## config.mk

```make
export PLATFORM = asap7
export DESIGN_NAME = tdc_enabler_mc
export DESIGN_NICKNAME = d
export VERILOG_FILES = /design/src/rtl/tdc_enabler_mc.sv
export SDC_FILE = /design/constraint.sdc
export NUM_CORES = 1
export LEC_CHECK = 0
export BUFFER_PORTS_ARGS = -buffer_cell BUFx2_ASAP7_75t_R
export CORE_MARGIN = 1
export CORE_UTILIZATION = 60
export CORNER = TC
export CTS_BUF_LIST = BUFx16f_ASAP7_75t_R
export CTS_CLUSTER_DIAMETER = 5
export DETAILED_ROUTE_END_ITERATION = 7
export PLACE_DENSITY = 0.82
export SLEW_MARGIN = 40
export SYNTH_ARGS = -nofsm -noshare
export SYNTH_HDL_FRONTEND = slang
export SYNTH_SLANG_ARGS = --single-unit
```

## constraint.sdc

```tcl
# times in ps, capacitances in fF
create_clock -name clk -period 385 [get_ports clk]
set_clock_uncertainty 5 [all_clocks]
set_input_delay 19.25 -clock clk [delete_from_list [all_inputs] [get_ports clk]]
set_output_delay 19.25 -clock clk [all_outputs]
set_load 2 [all_outputs]
```

## src/rtl/tdc_enabler_mc.sv

```systemverilog
// rtl/tdc_enabler_mc.sv - multi-channel TDC enabler with arm mask, single-shot, watchdog and pile-up count
// One independent gating FSM per channel; edge detection shared across the hit bus.
module tdc_enabler_mc #(
  parameter int N_CH    = 4,
  parameter int TIMEOUT = 1024,
  parameter int TMR_W   = 11,
  parameter int CNT_W   = 8
) (
  input  logic                  clk,
  input  logic                  rst_n,
  input  logic [N_CH-1:0]       hit,
  input  logic [N_CH-1:0]       processing_ended,
  input  logic [N_CH-1:0]       ch_en,
  input  logic                  single_shot,
  input  logic                  rearm,
  input  logic                  clr_cnt,
  output logic [N_CH-1:0]       enable,
  output logic [N_CH-1:0]       rise_edge,
  output logic [N_CH-1:0]       fall_edge,
  output logic [N_CH*CNT_W-1:0] pileup_cnt,
  output logic [N_CH-1:0]       timeout,
  output logic                  busy
);

  typedef enum logic [2:0] {
    S_RESET     = 3'd0,
    S_ARMED     = 3'd1,
    S_RISED     = 3'd2,
    S_BUSY      = 3'd3,
    S_LET_PASS  = 3'd4,
    S_WAIT_FALL = 3'd5,
    S_DONE      = 3'd6
  } state_e;

  logic [N_CH-1:0] hit_q;
  logic [N_CH-1:0] rise;
  logic [N_CH-1:0] fall;
  logic [N_CH-1:0] busy_ch;

  assign rise = hit & ~hit_q;
  assign fall = ~hit & hit_q;
  assign busy = |busy_ch;

  always_ff @(posedge clk or negedge rst_n) begin
    if (!rst_n) begin
      hit_q <= '0;
    end else begin
      hit_q <= hit;
    end
  end

  for (genvar i = 0; i < N_CH; i++) begin : g_ch
    state_e           state_q, state_d, exit_st;
    logic [TMR_W-1:0] timer_q, timer_d;
    logic [CNT_W-1:0] cnt_q, cnt_d;
    logic             to_q, to_d;
    logic             inc;
    logic             expire;

    always_comb begin
      exit_st = single_shot ? S_DONE : (ch_en[i] ? S_ARMED : S_RESET);
      expire  = (TIMEOUT != 0) && (timer_q == TMR_W'(1));
      state_d = state_q;
      to_d    = 1'b0;
      inc     = 1'b0;
      case (state_q)
        S_RESET: begin
          if (ch_en[i]) state_d = S_ARMED;
        end
        S_ARMED: begin
          if (!ch_en[i])    state_d = S_RESET;
          else if (rise[i]) state_d = S_RISED;
        end
        S_RISED: begin
          if (fall[i]) state_d = S_BUSY;
        end
        S_BUSY: begin
          if (rise[i]) begin
            state_d = S_LET_PASS;
            inc     = 1'b1;
          end else if (processing_ended[i]) begin
            state_d = exit_st;
          end else if (expire) begin
            state_d = exit_st;
            to_d    = 1'b1;
          end
        end
        S_LET_PASS: begin
          if (processing_ended[i]) begin
            state_d = S_WAIT_FALL;
          end else if (expire) begin
            state_d = S_WAIT_FALL;
            to_d    = 1'b1;
          end else if (fall[i]) begin
            state_d = S_BUSY;
          end
        end
        S_WAIT_FALL: begin
          if (fall[i]) state_d = exit_st;
        end
        S_DONE: begin
          if (rearm) state_d = ch_en[i] ? S_ARMED : S_RESET;
        end
        default: state_d = S_RESET;
      endcase

      // Watchdog is armed on the stop edge; it free-runs down to zero otherwise.
      if (state_q == S_RISED && fall[i]) begin
        timer_d = TMR_W'(TIMEOUT);
      end else if (timer_q != '0) begin
        timer_d = timer_q - TMR_W'(1);
      end else begin
        timer_d = timer_q;
      end

      if (clr_cnt) begin
        cnt_d = '0;
      end else if (inc && (cnt_q != {CNT_W{1'b1}})) begin
        cnt_d = cnt_q + CNT_W'(1);
      end else begin
        cnt_d = cnt_q;
      end
    end

    always_ff @(posedge clk or negedge rst_n) begin
      if (!rst_n) begin
        state_q <= S_RESET;
        timer_q <= '0;
        cnt_q   <= '0;
        to_q    <= 1'b0;
      end else begin
        state_q <= state_d;
        timer_q <= timer_d;
        cnt_q   <= cnt_d;
        to_q    <= to_d;
      end
    end

    assign enable[i]                     = (state_q == S_ARMED) || (state_q == S_RISED);
    assign rise_edge[i]                  = rise[i] && (state_q == S_ARMED);
    assign fall_edge[i]                  = fall[i] && ((state_q == S_RISED) || (state_q == S_WAIT_FALL));
    assign timeout[i]                    = to_q;
    assign pileup_cnt[i*CNT_W +: CNT_W]  = cnt_q;
    assign busy_ch[i]                    = (state_q == S_RISED) || (state_q == S_BUSY) ||
                                           (state_q == S_LET_PASS) || (state_q == S_WAIT_FALL);
  end

endmodule
```

Word-level counts from Yosys, hierarchy flattened. Cells that the tools add are included.

Flip-flop bits (word level): 96. Input port bits: 17.

Bitwise gates (word level): 4. Eq/ne operators: 52. Mux-type cells: 96. Reductions and logical operators: 57. Add/subtract/negate cells: 8.

Operator list (number): 3-bit 2-to-1 mux (48); 11-bit 2-to-1 mux (8); 3-bit case mux with 7 select lines (4); 8-bit 2-to-1 mux (8); 11-bit by 1-bit equality test with 1-bit output (second input constant) (4); 11-bit nonzero test (4); 11-bit by 1-bit subtractor with 11-bit output (second input constant) (4); 3-bit equality test (second input constant) (12); 8-bit by 1-bit adder with 8-bit output (second input constant) (4); 8-bit inequality test (second input constant) (4); 3-bit by 2-bit equality test with 1-bit output (second input constant) (8); 1-bit 2-to-1 mux (24); 2-bit inequality test (second input constant) (12); 1-bit logical OR (20); 5-bit AND reduction (4); 1-bit logical AND (16); 4-bit inequality test (second input constant) (4); 2-bit nonzero test (8); 3-bit by 1-bit equality test with 1-bit output (second input constant) (4); 3-bit zero test (4); 3-bit inequality test (second input constant) (4); 4-bit bitwise AND (2); 4-bit inverter (2); 1-bit case mux with 2 select lines (4); 4-bit OR reduction (1).

Longest topological paths before layout. Gate-level depths: netlist (run 1).

Depth in word-level cells: 7. Gate-level depth with buffers: 7. Gate-level depth less buffers: 5.

Worst setup path before layout (run 1). Ideal clock, no wire load.

Path kind: register -> register. Start: register g_ch[0].timer_q[7]. End: register g_ch[0].state_q[2]. Clock period less this slack: 280.9 ps. Stages on the path, launching flop included: 6. Setup slack: 104.1 ps. Data required time: 361.1 ps. Data arrival time: 257.0 ps. Library setup time: 18.9 ps. Cell sequence: DFFASRHQNx1 AND5x2 AND4x2 OR5x2 NAND3x1 OA21x2.

Word-level cells in the longest chain between the ends: 4.

Ends and longest elaborated chain: start: declaration (line 54) `logic [TMR_W-1:0] timer_q, timer_d;`; start signal: assignment (line 133) `timer_q <= timer_d;`; 11-bit by 1-bit equality test with 1-bit output (*) (line 62) `expire = (TIMEOUT != 0) && (timer_q == TMR_W'(1));`; 3-bit 2-to-1 mux (line 91) `end else if (expire) begin`; 3-bit 2-to-1 mux (line 89) `if (processing_ended[i]) begin`; 3-bit case mux with 7 select lines (line 66) `case (state_q)`; end signal: assignment (line 132) `state_q <= state_d;`; end: declaration (line 53) `state_e state_q, state_d, exit_st;`.

Every way passes the cells marked *; elsewhere a longest branch is shown, timed or not. A chain may end at the register's enable or synchronous reset.

Worst setup path in the final report (run 1).
Start: register g_ch[3].state_q[0]. End: output fall_edge[3].

Word-level cells in the longest chain between the ends: 3.

Ends and longest elaborated chain: start: declaration (line 53); start signal: assignment (line 132); 3-bit by 2-bit equality test with 1-bit output or 3-bit equality test (tied branches) (line 141) `assign fall_edge[i] = fall[i] && ((state_q == S_RISED) || (state_q == S_WAIT_FALL));`; 1-bit logical OR (*) (line 141); 1-bit logical AND (*) (line 141); end: declaration (line 19) `output logic [N_CH-1:0] fall_edge,`.

Marks and branches as above.

==> impl_metrics.json, run 1 <==
{
  "required_ps": 361,
  "routed_wl_um": 1670,
  "cts_root_buffer": "BUFx16f",
  "design.core.area_um2": 144,
  "seqCellArea_um2": 36.4,
  "clkTransAtPathRegs_ps": 13,
  "max-slew-margin-rel": 0.683,
  "cap_violations": 0,
  "post-route-util": 0.716,
  "drc": 0,
  "setup_viol": 0,
  "cts_max_level": 3,
  "synth_area_leader_cell": "DFFASRHQNx1",
  "layout.cells.most_common_list": "DFFASRHQNx1, TIEHIx1, BUFx2",
  "path_class": "reg2out",
  "cts_hold_buf": 11,
  "worstPathMaxFanout": 12,
  "vias_per_cell": 7.32,
  "drtAntennaViolNets": 0,
  "multi_input_area_um2": 46.3,
  "cp-end-kind": "output port",
  "cts_sinks": 96,
  "cts_buffers": 9,
  "die_width_um": 14.1,
  "p_per_area_mw_per_mm2": 14100,
  "area_growth_pct": 16.5,
  "fin_crit_ps": 349,
  "p_leak_nw": 75.0,
  "syn_area_um2": 88.3,
  "startpoint_type": "flip-flop",
  "place_ws_ps": 80.3,
  "min_from": "clr_cnt",
  "grt_overflow": 0,
  "cts_buffer_depth": 2,
  "dieArea_um2": 200,
  "numPortBuffers": 65,
  "setup_slack_ps": 36.1,
  "diodes": 0,
  "grt_usage": 0.103,
  "final_hold_viol_count": 0,
  "status": "complete, no violations",
  "wire_per_inst_um": 1.85,
  "rsz0062_at_grt": "no",
  "r2r-start": "g_ch[0].state_q[0]$_DFFE_PN0P_",
  "slew_viol_final": 0,
  "syn_area_per_cell_um2": 0.137,
  "fin_nets": 824,
  "grt_max_degree": 55,
  "ir_worst_vdd_mv": 4.96,
  "synth_area_leaders": "DFFASRHQNx1, AND3x1, AND2x2",
  "drive_above_1_share": 0.307,
  "yosysTopAreaCellShare": 0.412,
  "ys_warn_count": 1,
  "fillers": 719,
  "vias": 6589,
  "place.gp.congestion": 0.551,
  "seq_area_frac_synth": 0.412,
  "die_h_um": 14.1,
  "cts_resized": 0,
  "syn-instance-count": 645,
  "synth_cell_types": 43,
  "clk_latency_ps": 49,
  "post-cts-setup-buffers": 0,
  "start_util": 0.615,
  "io-pin-count": 66,
  "holdCritPathClass": "in2reg",
  "rows": 44,
  "dp_hpwl_um": 1210,
  "dr.pass1.iters": 4,
  "crit_arrival_ps": 325,
  "cts_tree": "done",
  "synth-seq-cells": 96,
  "max_freq_mhz": 2870,
  "setup.worst_path.start": "g_ch[3].state_q[0]$_DFFE_PN0P_",
  "tightestPinTransition_ps": 102,
  "grt_pass1_wl_um": 2730,
  "grt_pass1_vias": 5993,
  "setup_tns_ps": 0,
  "fin_crit_sh": 0.906,
  "drtIter0Drc": 117
}
[where the power goes]
group	internal (W)	leakage, nW	total (W)	switching [W]
registers	0.000366	15.4	0.000499	0.000133
logic	0.000351	54.5	0.000669	0.000318
clock network	0.000166	5.09	0.000285	0.000119
total	0.000884	75.0	0.00145	0.000570
[cells in the mapped netlist (all sizes together)]
master,count
AO221,2
AND2,51
OR3,33
OR2,9
OA211,18
AND5,4
AO32,1
XOR2,1
OAI22,1
INV,78
AOI21,15
AO31,1
AOI221,1
OA31,4
XNOR2,16
OR5,12
AO22,3
TIEHI,1
AO21,29
NOR2,28
OR4,18
OA21,39
NAND3,6
AND3,63
DFFASRHQN,96
NAND2,32
BUF,28
AOI22,7
NOR3,4
OAI21,18
AND4,22
AOI211,4
[path summary, 6_finish.rpt]
kind	cells past startpoint	endpoint	slack, ps
setup / recovery	5	fall_edge[3]	36
hold / removal	3	g_ch[3].cnt_q[7]$_DFFE_PN0P_	4
setup reg to reg	4	g_ch[0].timer_q[2]$_DFFE_PN0P_	75
hold reg to reg	1	g_ch[2].timer_q[10]$_DFFE_PN0P_	51
max in group asynchronous	6	g_ch[2].state_q[2]$_DFFE_PN0P_	256
min in group asynchronous	4	g_ch[0].timer_q[5]$_DFFE_PN0P_	13
[routing by layer]
layer / vias to the layer above / GRT usage / wire, um
M2: 3622 / 0.233 / 585
M4: 55 / 0.0223 / 159
M5: 0 / 0.0319 / 55
M3: 436 / 0.214 / 866
M1: 2476 / - / -
M7: - / 0 / 0
M6: 0 / 0 / 0
[sequential cells by signal (all words and copies together), names as in the netlist]
signal,count
g_ch.timer_q,44
g_ch.state_q,12
g_ch.to_q,4
hit_q,4
g_ch.cnt_q,32
[critical path: stages, from the launching register on]
cell         delay (ps)
DFFASRHQNx1          93
INVx1                36
OR5x1                84
INVx1                20
AO21x1               19
BUFx2                21
[cell families after synthesis]
kind of cell / synth area share
simple gates: 0.306
other cells: 0.000495
compound gates: 0.186
buf+inv: 0.0639
xor+xnor: 0.0315
flops: 0.412
[stage by stage]
step           cell area, um2  hold WS [ps]  cells  total power [W]
2_1_floorplan            92.5         -6.91    740          0.00109
3_3_place_gp             98.0          26.5    869          0.00114
3_5_place_dp             98.0          26.2    869          0.00116
4_1_cts                   102          2.42    896          0.00145
5_1_grt                   103          1.66    900          0.00150
6_report                  103          3.52    900          0.00145
[cell type report]
type                            instances  area share
Clock buffer                            9      0.0280
Tap cell                               88      0.0249
Timing Repair Buffer                   84      0.0650
Clock inverter                          7     0.00467
Multi-Input combinational cell        442       0.449
Sequential cell                        96       0.353
Inverter                               78      0.0337
Tie cell                               96      0.0408
Power figures use the tool's default switching activity.
==> inputs of run 2 (changes only) <==
--- a/config.mk
+++ b/config.mk
@@ -7,12 +7,12 @@
 export LEC_CHECK = 0
 export BUFFER_PORTS_ARGS = -buffer_cell BUFx2_ASAP7_75t_R
 export CORE_MARGIN = 1
-export CORE_UTILIZATION = 60
+export CORE_UTILIZATION = 56
 export CORNER = TC
 export CTS_BUF_LIST = BUFx16f_ASAP7_75t_R
 export CTS_CLUSTER_DIAMETER = 5
 export DETAILED_ROUTE_END_ITERATION = 7
-export PLACE_DENSITY = 0.82
+export PLACE_DENSITY = 0.78
 export SLEW_MARGIN = 40
 export SYNTH_ARGS = -nofsm -noshare
 export SYNTH_HDL_FRONTEND = slang
==> impl_metrics.json, run 2 (same netlist as run 1, synthesis figures left out) <==
{
  "status": "complete, no violations",
  "grt-busiest-layer": "M2",
  "vias_per_cell": 7.29,
  "clk_latency_ps": 49,
  "routed_wl_um": 1680,
  "die_width_um": 14.6,
  "cts_sinks": 96,
  "holdCritPathClass": "in2reg",
  "path_class": "reg2out",
  "die_h_um": 14.6,
  "io-pin-count": 66,
  "drtIter0Drc": 198,
  "regMostFlops": "g_ch.timer_q",
  "vias": 6613,
  "reg_top3": "g_ch.timer_q (44), g_ch.cnt_q (32), g_ch.state_q (12)",
  "rsz0062_at_grt": "no",
  "drc": 0,
  "post-cts-setup-buffers": 0,
  "use_m4": 0.0199,
  "tightestPinTransition_ps": 99.9,
  "numPortBuffers": 65,
  "drive_above_1_share": 0.308,
  "crit_arrival_ps": 323,
  "worstPathMaxFanout": 12,
  "start_util": 0.568,
  "max_freq_mhz": 2880,
  "largest_reg_flops": 44,
  "cts_buffers": 9,
  "diodes": 0,
  "cts_buffer_depth": 2,
  "grt_max_degree": 31,
  "grt_overflow": 0,
  "fin_crit_sh": 0.902,
  "ir_worst_vdd_mv": 4.56,
  "fillers": 803,
  "grt_usage": 0.0965,
  "grt_use_m3": 0.190,
  "layout.cells.most_common_list": "DFFASRHQNx1, TIEHIx1, BUFx2",
  "cts_tree": "done",
  "place_area_um2": 99.1,
  "grt_pass1_wl_um": 2710,
  "setup_tns_ps": 0,
  "cap_violations": 0,
  "required_ps": 361,
  "dr.pass1.iters": 4,
  "p_leak_nw": 75.5,
  "fin_nets": 827,
  "fin_area_um2": 103,
  "drtAntennaViolNets": 0,
  "clkTransAtPathRegs_ps": 13,
  "place.gp.congestion": 0.568,
  "dp_hpwl_um": 1260,
  "grt_use_m2": 0.232,
  "area_growth_pct": 17.1,
  "p_per_area_mw_per_mm2": 14000,
  "startpoint_type": "flip-flop",
  "cts_max_level": 3,
  "grt_pass1_vias": 5932,
  "setup_viol": 0,
  "fin_crit_ps": 347,
  "design.core.area_um2": 156,
  "max-slew-margin-rel": 0.688,
  "final_hold_viol_count": 0,
  "dieArea_um2": 212,
  "slew_viol_final": 0,
  "rows": 46,
  "holdWs_ps": 2.04,
  "cp-end-kind": "output port",
  "wire_per_inst_um": 1.85,
  "cts_root_buffer": "BUFx16f"
}
## run 2: critical path, stage by stage (launching register included)
cell and delay (ps):
DFFASRHQNx1 93, INVx1 36, OR5x1 82, INVx1 21
AO21x1 19, BUFx2 21
## run 2: repair_timing
item,4_1_cts,5_1_grt
endpoints found under the hold margin,38,0
gates resized for setup,0,0
hold buffers,13,0
## run 2: path summary, 6_finish.rpt
kind | startpoint | endpoint | slack (ps) | cells after the start
setup / recovery | g_ch[3].state_q[0]$_DFFE_PN0P_ | fall_edge[3] | 38 | 5
min in group asynchronous | rst_n | g_ch[0].timer_q[0]$_DFFE_PN0P_ | 7 | 4
hold / removal | clr_cnt | g_ch[3].cnt_q[7]$_DFFE_PN0P_ | 2 | 3
setup reg to reg | g_ch[2].state_q[2]$_DFFE_PN0P_ | g_ch[2].cnt_q[6]$_DFFE_PN0P_ | 76 | 5
hold reg to reg | g_ch[2].timer_q[10]$_DFFE_PN0P_ | g_ch[2].timer_q[10]$_DFFE_PN0P_ | 52 | 1
max in group asynchronous | rst_n | g_ch[2].timer_q[2]$_DFFE_PN0P_ | 283 | 6
## run 2: stage by stage
| stage | setup slack [ps] | std cells | utilization | power, W |
|---|---|---|---|---|
| floorplan | 104 | 740 | - | 0.00109 |
| global placement | 83.2 | 873 | 0.631 | 0.00115 |
| detailed placement | 81.2 | 878 | 0.637 | 0.00116 |
| CTS | 38.1 | 907 | 0.665 | 0.00145 |
| global route | 27.4 | 907 | 0.665 | 0.00150 |
| finish | 37.9 | 907 | 0.665 | 0.00145 |
## run 2: layer usage
| layer | up-vias | part of all wire | wire length (um) |
|---|---|---|---|
| M7 | - | 0 | 0 |
| M6 | 0 | 0 | 0 |
| M5 | 0 | 0.032 | 53 |
| M4 | 57 | 0.10 | 175 |
| M3 | 437 | 0.50 | 839 |
| M2 | 3639 | 0.36 | 608 |
| M1 | 2480 | - | - |
## run 2: area by class of cell
type | instances | area [um2] | area share
flip-flops and latches | 96 | 36.4 | 0.352
clock buffers | 9 | 2.89 | 0.0279
repair buffers | 87 | 7.10 | 0.0686
multi-input cells | 442 | 46.3 | 0.447
well taps | 92 | 2.68 | 0.0259
clock inverters | 7 | 0.496 | 0.00479
tie cells | 96 | 4.20 | 0.0406
inverters | 78 | 3.46 | 0.0334
## run 2: report_power, final
group / internal (W) / leakage (nW) / switching, W / total, W
registers: 0.000366 / 15.4 / 0.000134 / 0.000500
logic: 0.000352 / 55.0 / 0.000314 / 0.000666
clock network: 0.000167 / 5.12 / 0.000119 / 0.000285
total: 0.000885 / 75.5 / 0.000567 / 0.00145
==> inputs of run 3 (changes only) <==
--- a/config.mk
+++ b/config.mk
@@ -7,12 +7,12 @@
 export LEC_CHECK = 0
 export BUFFER_PORTS_ARGS = -buffer_cell BUFx2_ASAP7_75t_R
 export CORE_MARGIN = 1
-export CORE_UTILIZATION = 56
+export CORE_UTILIZATION = 50
 export CORNER = TC
 export CTS_BUF_LIST = BUFx16f_ASAP7_75t_R
 export CTS_CLUSTER_DIAMETER = 5
 export DETAILED_ROUTE_END_ITERATION = 7
-export PLACE_DENSITY = 0.78
+export PLACE_DENSITY = 0.71
 export SLEW_MARGIN = 40
 export SYNTH_ARGS = -nofsm -noshare
 export SYNTH_HDL_FRONTEND = slang
==> impl_metrics.json, run 3 (same netlist as run 1, synthesis figures left out) <==
{
  "status": "finished with violations",
  "violations": "hold timing",
  "cts_root_buffer": "BUFx16f",
  "drtAntennaViolNets": 0,
  "layout.cells.most_common_list": "DFFASRHQNx1, TIEHIx1, BUFx2",
  "die_width_um": 15.3,
  "final_cells": 910,
  "ir_worst_vdd_mv": 4.17,
  "worstReg2RegEnd": "g_ch[3].cnt_q[6]$_DFFE_PN0P_",
  "cts_sinks": 96,
  "holdWs_ps": -0.231,
  "cts_buffers": 9,
  "clkTransAtPathRegs_ps": 13,
  "place_ws_ps": 78.8,
  "area_growth_pct": 17.4,
  "grt_overflow": 0,
  "drive_above_1_share": 0.307,
  "vias_per_cell": 7.10,
  "grt_pass1_wl_um": 2780,
  "start_util": 0.515,
  "drtIter0Drc": 154,
  "p_per_area_mw_per_mm2": 14200,
  "r2r-start": "g_ch[3].state_q[2]$_DFFE_PN0P_",
  "fillers": 907,
  "max-slew-margin-rel": 0.548,
  "design.core.area_um2": 171,
  "setup.worst_path.start": "g_ch[3].state_q[0]$_DFFE_PN0P_",
  "post-cts-setup-buffers": 0,
  "startpoint_type": "flip-flop",
  "numPortBuffers": 65,
  "reg_top3": "g_ch.timer_q (44), g_ch.cnt_q (32), g_ch.state_q (12)",
  "cp-end-kind": "output port",
  "fin_nets": 826,
  "drc": 0,
  "setup_tns_ps": 0,
  "fin_crit_sh": 0.903,
  "diodes": 0,
  "cts_tree": "done",
  "grt_pass1_vias": 5916,
  "regToRegSetupSlack_ps": 76,
  "cts_max_level": 3,
  "worstPathMaxFanout": 12,
  "rsz0062_at_grt": "no",
  "path_class": "reg2out",
  "dp_hpwl_um": 1250,
  "grt_max_degree": 80,
  "tightestPinTransition_ps": 145,
  "dr.pass1.iters": 4,
  "dieArea_um2": 234,
  "place_area_um2": 98.8,
  "setup_viol": 0,
  "routed_wl_um": 1710,
  "wire_per_inst_um": 1.88,
  "required_ps": 361,
  "p_leak_nw": 75.1,
  "clk_latency_ps": 50,
  "grt_usage": 0.0909,
  "cts_buffer_depth": 2,
  "final_hold_viol_count": 2,
  "fin_area_um2": 104,
  "place.gp.congestion": 0.560,
  "regMostFlops": "g_ch.timer_q",
  "crit_arrival_ps": 323,
  "slew_viol_final": 0,
  "largest_reg_flops": 44,
  "setup_slack_ps": 37.5,
  "placedCellCount": 880,
  "r2r_cells": 5,
  "vias": 6465,
  "holdCritPathClass": "in2async",
  "io-pin-count": 66,
  "fin_total_pwr_w": 0.00147,
  "cap_violations": 0,
  "max_freq_mhz": 2880,
  "die_h_um": 15.3,
  "fin_crit_ps": 347,
  "rows": 48
}
[run 3: cell count changes in the layout (fill, tap and decap cells not counted), sizes merged]
cell     change
BUF          -1
INV          -2
CKINVDC      +2
[run 3: per-stage QoR]
stage | util | hold slack [ps]
after global routing | 0.605 | 5.65
after detailed placement | 0.576 | 19.4
after floorplan | - | -6.91
after CTS | 0.605 | 4.87
final | 0.605 | -0.231
after global placement | 0.573 | 19.3
[run 3: final cells by class]
class	count	area, um2	share of cell area
Inverter	78	3.46	0.0333
Tap cell	96	2.80	0.0270
Clock buffer	9	2.89	0.0278
Clock inverter	7	1.08	0.0104
Tie cell	96	4.20	0.0405
Sequential cell	96	36.4	0.351
Multi-Input combinational cell	442	46.3	0.446
Timing Repair Buffer	86	6.68	0.0644
[run 3: worst max path at each step]
stage | slack [ps] | endpoint
floorplan | 104 | g_ch[0].state_q[2]$_DFFE_PN0P_
global placement | 82 | g_ch[0].timer_q[2]$_DFFE_PN0P_
detailed placement | 79 | g_ch[0].timer_q[2]$_DFFE_PN0P_
CTS | 38 | fall_edge[3]
global route | 29 | fall_edge[3]
finish | 38 | fall_edge[3]
[run 3: per-layer routing]
| layer | share of wire | global-route usage | wire length, um | vias up |
|---|---|---|---|---|
| M7 | 0 | 0 | 0 | - |
| M6 | 0 | 0 | 0 | 0 |
| M5 | 0.025 | 0.0226 | 42 | 2 |
| M4 | 0.083 | 0.0227 | 142 | 55 |
| M3 | 0.51 | 0.185 | 868 | 343 |
| M2 | 0.38 | 0.214 | 653 | 3586 |
| M1 | - | - | - | 2479 |
[run 3: what timing repair did]
action,in CTS,in global routing
hold endpoints to repair,26,0
resized for setup,0,0
setup endpoints to repair,0,0
hold buffers,14,0
[run 3: power by group]
part	internal (W)	switching [W]	total, W
Clock	0.000171	0.000130	0.000300
Sequential	0.000366	0.000132	0.000498
Combinational	0.000351	0.000319	0.000670
[run 3: worst max-delay path: stages, from the launching register on]
cell,delay (ps)
DFFASRHQNx1,93
INVx1,36
OR5x1,83
INVx1,21
AO21x1,19
BUFx2,21
